File: src/rtl/add_sub_pipe_if.sv
// rtl/add_sub_pipe_if.sv - operand/result handshake bundle for add_sub_pipe
//
// Purpose: groups the input channel (operands, opcode, saturation select)
// and the output channel (result, overflow) with their valid/ready pairs.
// Port summary:
//   in_valid/in_ready   : operand channel handshake
//   a, b                : signed WIDTH-bit operands
//   opcode              : 0 = a+b, 1 = a-b
//   sat                 : saturate on overflow
//   out_valid/out_ready : result channel handshake
//   sum, ovf            : signed result and its overflow flag
// Modports: slave = the arithmetic block, master = the operand source and
// result consumer.
interface add_sub_pipe_if #(
  parameter int WIDTH = 8
);
  logic             in_valid;
  logic             in_ready;
  logic [WIDTH-1:0] a;
  logic [WIDTH-1:0] b;
  logic             opcode;
  logic             sat;
  logic             out_valid;
  logic             out_ready;
  logic [WIDTH-1:0] sum;
  logic             ovf;

  modport slave (
    input  in_valid, a, b, opcode, sat, out_ready,
    output in_ready, out_valid, sum, ovf
  );

  modport master (
    output in_valid, a, b, opcode, sat, out_ready,
    input  in_ready, out_valid, sum, ovf
  );
endinterface

File: src/rtl/add_sub_pipe.sv
// rtl/add_sub_pipe.sv - two-stage handshaked signed add/subtract with saturation
//
// Purpose: accepts operand pairs on a valid/ready channel, registers them in
// stage 1, computes the two's-complement add or subtract (optionally
// saturated) into stage 2 and presents it on a valid/ready result channel.
// Also keeps a sticky overflow flag and a count of transferred results.
// Port summary:
//   clk        : rising-edge clock
//   rst_n      : asynchronous active-low reset
//   bus        : add_sub_pipe_if.slave (operand and result channels)
//   clr_sticky : synchronous clear of sticky_ovf (a same-cycle set wins)
//   sticky_ovf : set by any transferred result with ovf = 1
//   op_count   : transferred results, modulo 2^CNT_W
module add_sub_pipe #(
  parameter int WIDTH = 8,
  parameter int CNT_W = 8
) (
  input  logic             clk,
  input  logic             rst_n,
  add_sub_pipe_if.slave    bus,
  input  logic             clr_sticky,
  output logic             sticky_ovf,
  output logic [CNT_W-1:0] op_count
);

  // Stage 1: captured operands
  logic             s1_valid_q, s1_valid_d;
  logic [WIDTH-1:0] s1_a_q, s1_a_d;
  logic [WIDTH-1:0] s1_b_q, s1_b_d;
  logic             s1_op_q, s1_op_d;
  logic             s1_sat_q, s1_sat_d;

  // Stage 2: result
  logic             s2_valid_q, s2_valid_d;
  logic [WIDTH-1:0] s2_sum_q, s2_sum_d;
  logic             s2_ovf_q, s2_ovf_d;

  // Status
  logic             sticky_q, sticky_d;
  logic [CNT_W-1:0] cnt_q, cnt_d;

  // Handshake events
  logic in_acc;
  logic s1_adv;
  logic out_xfer;

  // Arithmetic on stage-1 contents
  logic [WIDTH-1:0] b_eff;
  logic [WIDTH-1:0] raw;
  logic             a_msb;
  logic             b_msb;
  logic             r_msb;
  logic             ovf_c;
  logic [WIDTH-1:0] sat_val;
  logic [WIDTH-1:0] res_c;

  assign out_xfer = s2_valid_q && bus.out_ready;
  // Stage 1 may move on when stage 2 is empty or being drained this cycle.
  assign s1_adv   = s1_valid_q && (!s2_valid_q || out_xfer);
  // Combinational through out_ready so a full pipe still streams one per cycle.
  assign bus.in_ready = !s1_valid_q || s1_adv;
  assign in_acc   = bus.in_valid && bus.in_ready;

  always_comb begin
    b_eff = s1_b_q;
    if (s1_op_q) begin
      b_eff = ~s1_b_q;
    end
    // Subtract is a + ~b + 1; the +1 rides in as the opcode bit.
    raw   = s1_a_q + b_eff + {{(WIDTH-1){1'b0}}, s1_op_q};
    a_msb = s1_a_q[WIDTH-1];
    b_msb = s1_b_q[WIDTH-1];
    r_msb = raw[WIDTH-1];
    if (s1_op_q) begin
      ovf_c = (a_msb != b_msb) && (r_msb != a_msb);
    end else begin
      ovf_c = (a_msb == b_msb) && (r_msb != a_msb);
    end
    // On overflow the true result always has the sign of a.
    if (a_msb) begin
      sat_val = {1'b1, {(WIDTH-1){1'b0}}};
    end else begin
      sat_val = {1'b0, {(WIDTH-1){1'b1}}};
    end
    res_c = raw;
    if (s1_sat_q && ovf_c) begin
      res_c = sat_val;
    end
  end

  always_comb begin
    s1_valid_d = s1_valid_q;
    s1_a_d     = s1_a_q;
    s1_b_d     = s1_b_q;
    s1_op_d    = s1_op_q;
    s1_sat_d   = s1_sat_q;
    s2_valid_d = s2_valid_q;
    s2_sum_d   = s2_sum_q;
    s2_ovf_d   = s2_ovf_q;
    sticky_d   = sticky_q;
    cnt_d      = cnt_q;

    if (in_acc) begin
      s1_valid_d = 1'b1;
      s1_a_d     = bus.a;
      s1_b_d     = bus.b;
      s1_op_d    = bus.opcode;
      s1_sat_d   = bus.sat;
    end else if (s1_adv) begin
      s1_valid_d = 1'b0;
    end

    if (s1_adv) begin
      s2_valid_d = 1'b1;
      s2_sum_d   = res_c;
      s2_ovf_d   = ovf_c;
    end else if (out_xfer) begin
      s2_valid_d = 1'b0;
    end

    // Set has priority over a same-cycle clear.
    if (out_xfer && s2_ovf_q) begin
      sticky_d = 1'b1;
    end else if (clr_sticky) begin
      sticky_d = 1'b0;
    end

    if (out_xfer) begin
      cnt_d = cnt_q + 1'b1;
    end
  end

  always_ff @(posedge clk or negedge rst_n) begin
    if (!rst_n) begin
      s1_valid_q <= 1'b0;
      s1_a_q     <= '0;
      s1_b_q     <= '0;
      s1_op_q    <= 1'b0;
      s1_sat_q   <= 1'b0;
      s2_valid_q <= 1'b0;
      s2_sum_q   <= '0;
      s2_ovf_q   <= 1'b0;
      sticky_q   <= 1'b0;
      cnt_q      <= '0;
    end else begin
      s1_valid_q <= s1_valid_d;
      s1_a_q     <= s1_a_d;
      s1_b_q     <= s1_b_d;
      s1_op_q    <= s1_op_d;
      s1_sat_q   <= s1_sat_d;
      s2_valid_q <= s2_valid_d;
      s2_sum_q   <= s2_sum_d;
      s2_ovf_q   <= s2_ovf_d;
      sticky_q   <= sticky_d;
      cnt_q      <= cnt_d;
    end
  end

  assign bus.out_valid = s2_valid_q;
  assign bus.sum       = s2_sum_q;
  assign bus.ovf       = s2_ovf_q;
  assign sticky_ovf    = sticky_q;
  assign op_count      = cnt_q;

endmodule

File: src/flat_wrapper.sv
// flat-port wrapper written by rule: the top's interface ports become plain ports
module add_sub_pipe_flat 
#(
  parameter int WIDTH = 8,
  parameter int CNT_W = 8
)
  (clk, rst_n, clr_sticky, sticky_ovf, op_count, bus_in_valid, bus_a, bus_b, bus_opcode, bus_sat, bus_out_ready, bus_in_ready, bus_out_valid, bus_sum, bus_ovf);
  add_sub_pipe_if #(.WIDTH(WIDTH)) bus_i ();
  input  logic clk;
  input  logic rst_n;
  input  logic clr_sticky;
  output logic sticky_ovf;
  output logic [CNT_W-1:0] op_count;
  input wire logic [$bits(bus_i.in_valid)-1:0] bus_in_valid;
  input wire logic [$bits(bus_i.a)-1:0] bus_a;
  input wire logic [$bits(bus_i.b)-1:0] bus_b;
  input wire logic [$bits(bus_i.opcode)-1:0] bus_opcode;
  input wire logic [$bits(bus_i.sat)-1:0] bus_sat;
  input wire logic [$bits(bus_i.out_ready)-1:0] bus_out_ready;
  output wire logic [$bits(bus_i.in_ready)-1:0] bus_in_ready;
  output wire logic [$bits(bus_i.out_valid)-1:0] bus_out_valid;
  output wire logic [$bits(bus_i.sum)-1:0] bus_sum;
  output wire logic [$bits(bus_i.ovf)-1:0] bus_ovf;
  assign bus_i.in_valid = bus_in_valid;
  assign bus_i.a = bus_a;
  assign bus_i.b = bus_b;
  assign bus_i.opcode = bus_opcode;
  assign bus_i.sat = bus_sat;
  assign bus_i.out_ready = bus_out_ready;
  assign bus_in_ready = bus_i.in_ready;
  assign bus_out_valid = bus_i.out_valid;
  assign bus_sum = bus_i.sum;
  assign bus_ovf = bus_i.ovf;
  add_sub_pipe #(.WIDTH(WIDTH), .CNT_W(CNT_W)) u_core (.clk(clk), .rst_n(rst_n), .bus(bus_i), .clr_sticky(clr_sticky), .sticky_ovf(sticky_ovf), .op_count(op_count));
endmodule
File: config.mk
export PLATFORM = asap7
export DESIGN_NAME = add_sub_pipe_flat
export DESIGN_NICKNAME = d
export VERILOG_FILES = /design/src/rtl/add_sub_pipe_if.sv /design/src/rtl/add_sub_pipe.sv /design/src/flat_wrapper.sv
export SDC_FILE = /design/constraint.sdc
export NUM_CORES = 1
export LEC_CHECK = 0
export BUFFER_PORTS_ARGS = -buffer_cell BUFx4_ASAP7_75t_R
export CORE_ASPECT_RATIO = 0.9
export CORE_MARGIN = 2
export CORE_UTILIZATION = 60
export CORNER = BC
export CTS_BUF_LIST = BUFx16f_ASAP7_75t_R
export CTS_CLUSTER_DIAMETER = 15
export CTS_CLUSTER_SIZE = 8
export DETAILED_ROUTE_END_ITERATION = 8
export PLACE_DENSITY = 0.95
export SETUP_SLACK_MARGIN = 40.0
export SLEW_MARGIN = 25
export SYNTH_ARGS = -nofsm -noshare
export SYNTH_HDL_FRONTEND = slang
export SYNTH_SLANG_ARGS = --single-unit
export TNS_END_PERCENT = 20
File: constraint.sdc
# times in ps, capacitances in fF
create_clock -name clk -period 350 [get_ports clk]
set_input_delay 17.5 -clock clk [delete_from_list [all_inputs] [get_ports clk]]
set_output_delay 17.5 -clock clk [all_outputs]
set_load 3 [all_outputs]
==> flow_summary.ini <==
[synth]
synth_commonest_cells = DFFASRHQNx1, INVx1, AO21x1
synth.largest_area_cell = DFFASRHQNx1
dominantRegCellSynth = DFFASRHQNx1
ys_seq_area_frac = 0.413
yosys_warnings = 1
synth_most_common_cell = DFFASRHQNx1
postSynthCellCount = 233
synth_top_area_frac = 0.413
ys_top_cells_by_area = DFFASRHQNx1, XNOR2x2, AO21x1
ys_seq_elements = 38
async_reset_ff_frac = 1.00
avgSynthCellArea_um2 = 0.150
yosys.cell_types.count = 36
syn_area_um2 = 34.9

[worst_setup_path]
path_class = register to register
arrival_ps = 282
required_ps = 365
slowest_stage = DFFASRHQNx1
critPathBufInv = 1
crit_fanout = 15
cp-start-kind = register
max_stage_delay_ps = 52
worstPathCellList = BUFx3 -> XOR2x2 -> FAx1 -> OR2x2 -> MAJx2 -> AND4x1 -> OR3x1 -> XNOR2x2 -> AOI221x1
cp-end-kind = register
crit_family = simple AND/OR/NAND/NOR gates

[global_routing]
grt_pass1_wl_um = 990
grt-ovfl-total = 0
grt_max_degree = 39
grt_util_all_layers = 0.0553
grt_pass1_vias = 2094

[detailed_routing]
drt_iter0_markers = 22
dr_wl_m3_um = 295
wl_per_cell_um = 1.67
first_pass_iters = 2
ant_nets = 0
wl_m4_um = 54
route.detailed.drc = 0
top_layer_used = M5
drt_wl_total_um = 603
vias = 2251
drt-m2-wl_um = 218
viasPerCell = 6.24

[sta]
rsz0062_at_grt = false
fin_skew_ps = 3.34
maxSlewHeadroom = 0.608
clock.fmax_ghz = 3.74
finalHoldViolations = 0
setup_viol = 0
finalSetupTns_ps = 0
final.min_clock_period_ps = 267
tightest_slew_ps = 125
slew_violations = 0
fin_crit_sh = 0.763

[clocking]
cts_tree = built
cts_buffers = 5
post-cts-setup-buffers = 0
cts_num_sinks = 38
root_buffer = BUFx16f
cts.htree.levels = 2
cts_buffer_depth = 2
path_clk_slew_ps = 9
clk_latency_ps = 32

[placed_design]
port_buffers = 42
post-dp-hpwl_um = 464
placed_cell_area_um2 = 41.0
finalWeightedCongestion = 0.556

[layout]
syn_to_final_growth_pct = 22.9
fin_area_um2 = 42.9
nets = 332
diodes = 0
drive_above_1_share = 0.343

[pwr]
clkPwrFrac = 0.234
seqPwrFrac = 0.316
power.switching_uw = 285
ir_worst_vdd_v = 0.00555
p_leak_uw = 0.0226
p_sw_frac = 0.334
power.internal_uw = 568
power_frac_comb = 0.451
power_density_nw_per_um2 = 19900

[floorplan]
num_rows = 26
initial_core_util = 0.627
die_height_um = 11.2
fp.coreArea_um2 = 55.7
io_pins = 43
die_w_um = 12.0
die-area_um2 = 135

[job]
maxCapViolCount = 0

[status]
status = complete, no violations

[worst_hold_path]
hold_path_class = input pin to register
[metrics by stage]
stage | std cells | setup slack (ps) | hold WS (ps) | utilization | total power [µW]
6_report | 361 | 82.9 | 3.34 | 0.770 | 853
3_3_place_gp | 351 | 93.1 | 31.6 | 0.736 | 649
3_5_place_dp | 351 | 87.6 | 31.7 | 0.736 | 657
5_1_grt | 361 | 74.7 | 2.41 | 0.770 | 879
4_1_cts | 361 | 83.8 | 3.44 | 0.770 | 858
2_1_floorplan | 270 | 103 | 0.597 | - | 565
[worst reg2reg max path: stages, from the launching register on]
cell         delay (ps)
DFFASRHQNx1          52
BUFx3                33
XOR2x2               27
FAx1                 25
OR2x2                22
MAJx2                21
AND4x1               23
OR3x1                13
XNOR2x2              25
AOI221x1             10
[path summary, 6_finish.rpt]
check                               start  depth (start not counted)                 to  slack (ps)
hold reg to reg            u_core.bus.ovf                          1     u_core.bus.ovf          39
max in group asynchronous           rst_n                          2   u_core.s1_a_q[5]         323
hold / removal               bus_in_valid                          3  u_core.s1_valid_q           3
setup / recovery           u_core.s1_op_q                          9  u_core.bus.sum[6]          83
min in group asynchronous           rst_n                          2  u_core.bus.sum[1]          10
setup reg to reg           u_core.s1_op_q                          9  u_core.bus.sum[6]          83
[area by class of cell]
cell class,instances,area [µm²]
Clock inverter,3,0.160
Fill cell,246,12.8
Inverter,29,1.31
Timing Repair Buffer,45,4.52
Sequential cell,38,14.4
Multi-Input combinational cell,151,17.7
Tie cell,38,1.66
Clock buffer,5,1.60
Tap cell,52,1.52
[kinds of logic (layout without fill, tap and decap cells)]
group                    Yosys count  in the layout  share of synthesized area
AND/OR/NAND/NOR                   64             64                      0.168
XOR/XNOR                          29             29                      0.134
adder cells (fa/ha/maj)            2              2                    0.00960
buffers and inverters             43             82                     0.0785
flip-flops                        38             38                      0.413
AO/OA/AOI/OAI                     56             56                      0.196
other                              1             38                    0.00125
[layout by cell type, fill, tap and decap left out, types with 3 or more instances in the layout]
| cell type | count |
|---|---|
| AOI221x1 | 7 |
| XNOR2x2 | 24 |
| TIEHIx1 | 38 |
| NAND2x1 | 5 |
| AND2x2 | 10 |
| AO32x1 | 3 |
| AND3x1 | 3 |
| XOR2x2 | 3 |
| DFFASRHQNx1 | 38 |
| AND4x1 | 3 |
| OA22x2 | 3 |
| BUFx16f | 5 |
| INVx1 | 29 |
| OR2x2 | 5 |
| AO21x1 | 26 |
| NOR2x1 | 22 |
| BUFx4 | 42 |
| OAI21x1 | 5 |
| OR3x1 | 12 |
[power by group through the flow]
stage	sequential, µW	combinational (µW)	clock (µW)
after floorplan	258	307	0
after global placement	270	379	0
after detailed placement	271	386	0
after CTS	270	388	201
after global routing	273	401	205
final	269	384	199
[timing repair]
action	in CTS	in global routing
gates resized for setup	0	0
hold endpoints to repair	2	0
hold buffers	2	0
[layer usage]
| metal | global-route usage | up-vias |
|---|---|---|
| M3 | 0.109 | 139 |
| M2 | 0.117 | 1207 |
| M1 | - | 876 |
| M4 | 0.0202 | 29 |
| M7 | 0 | - |
| M5 | 0.0249 | 0 |
| M6 | 0 | 0 |
[flip-flops by register name, summed over array words and instances, names as in the netlist]
register              count
u_core.bus.out_valid      1
u_core.bus.ovf            1
u_core.bus.sum            8
u_core.op_count           8
u_core.s1_a_q             8
u_core.s1_b_q             8
u_core.s1_op_q            1
u_core.s1_sat_q           1
u_core.s1_valid_q         1
u_core.sticky_ovf         1
Note: power is estimated with default switching activity, not from simulation.
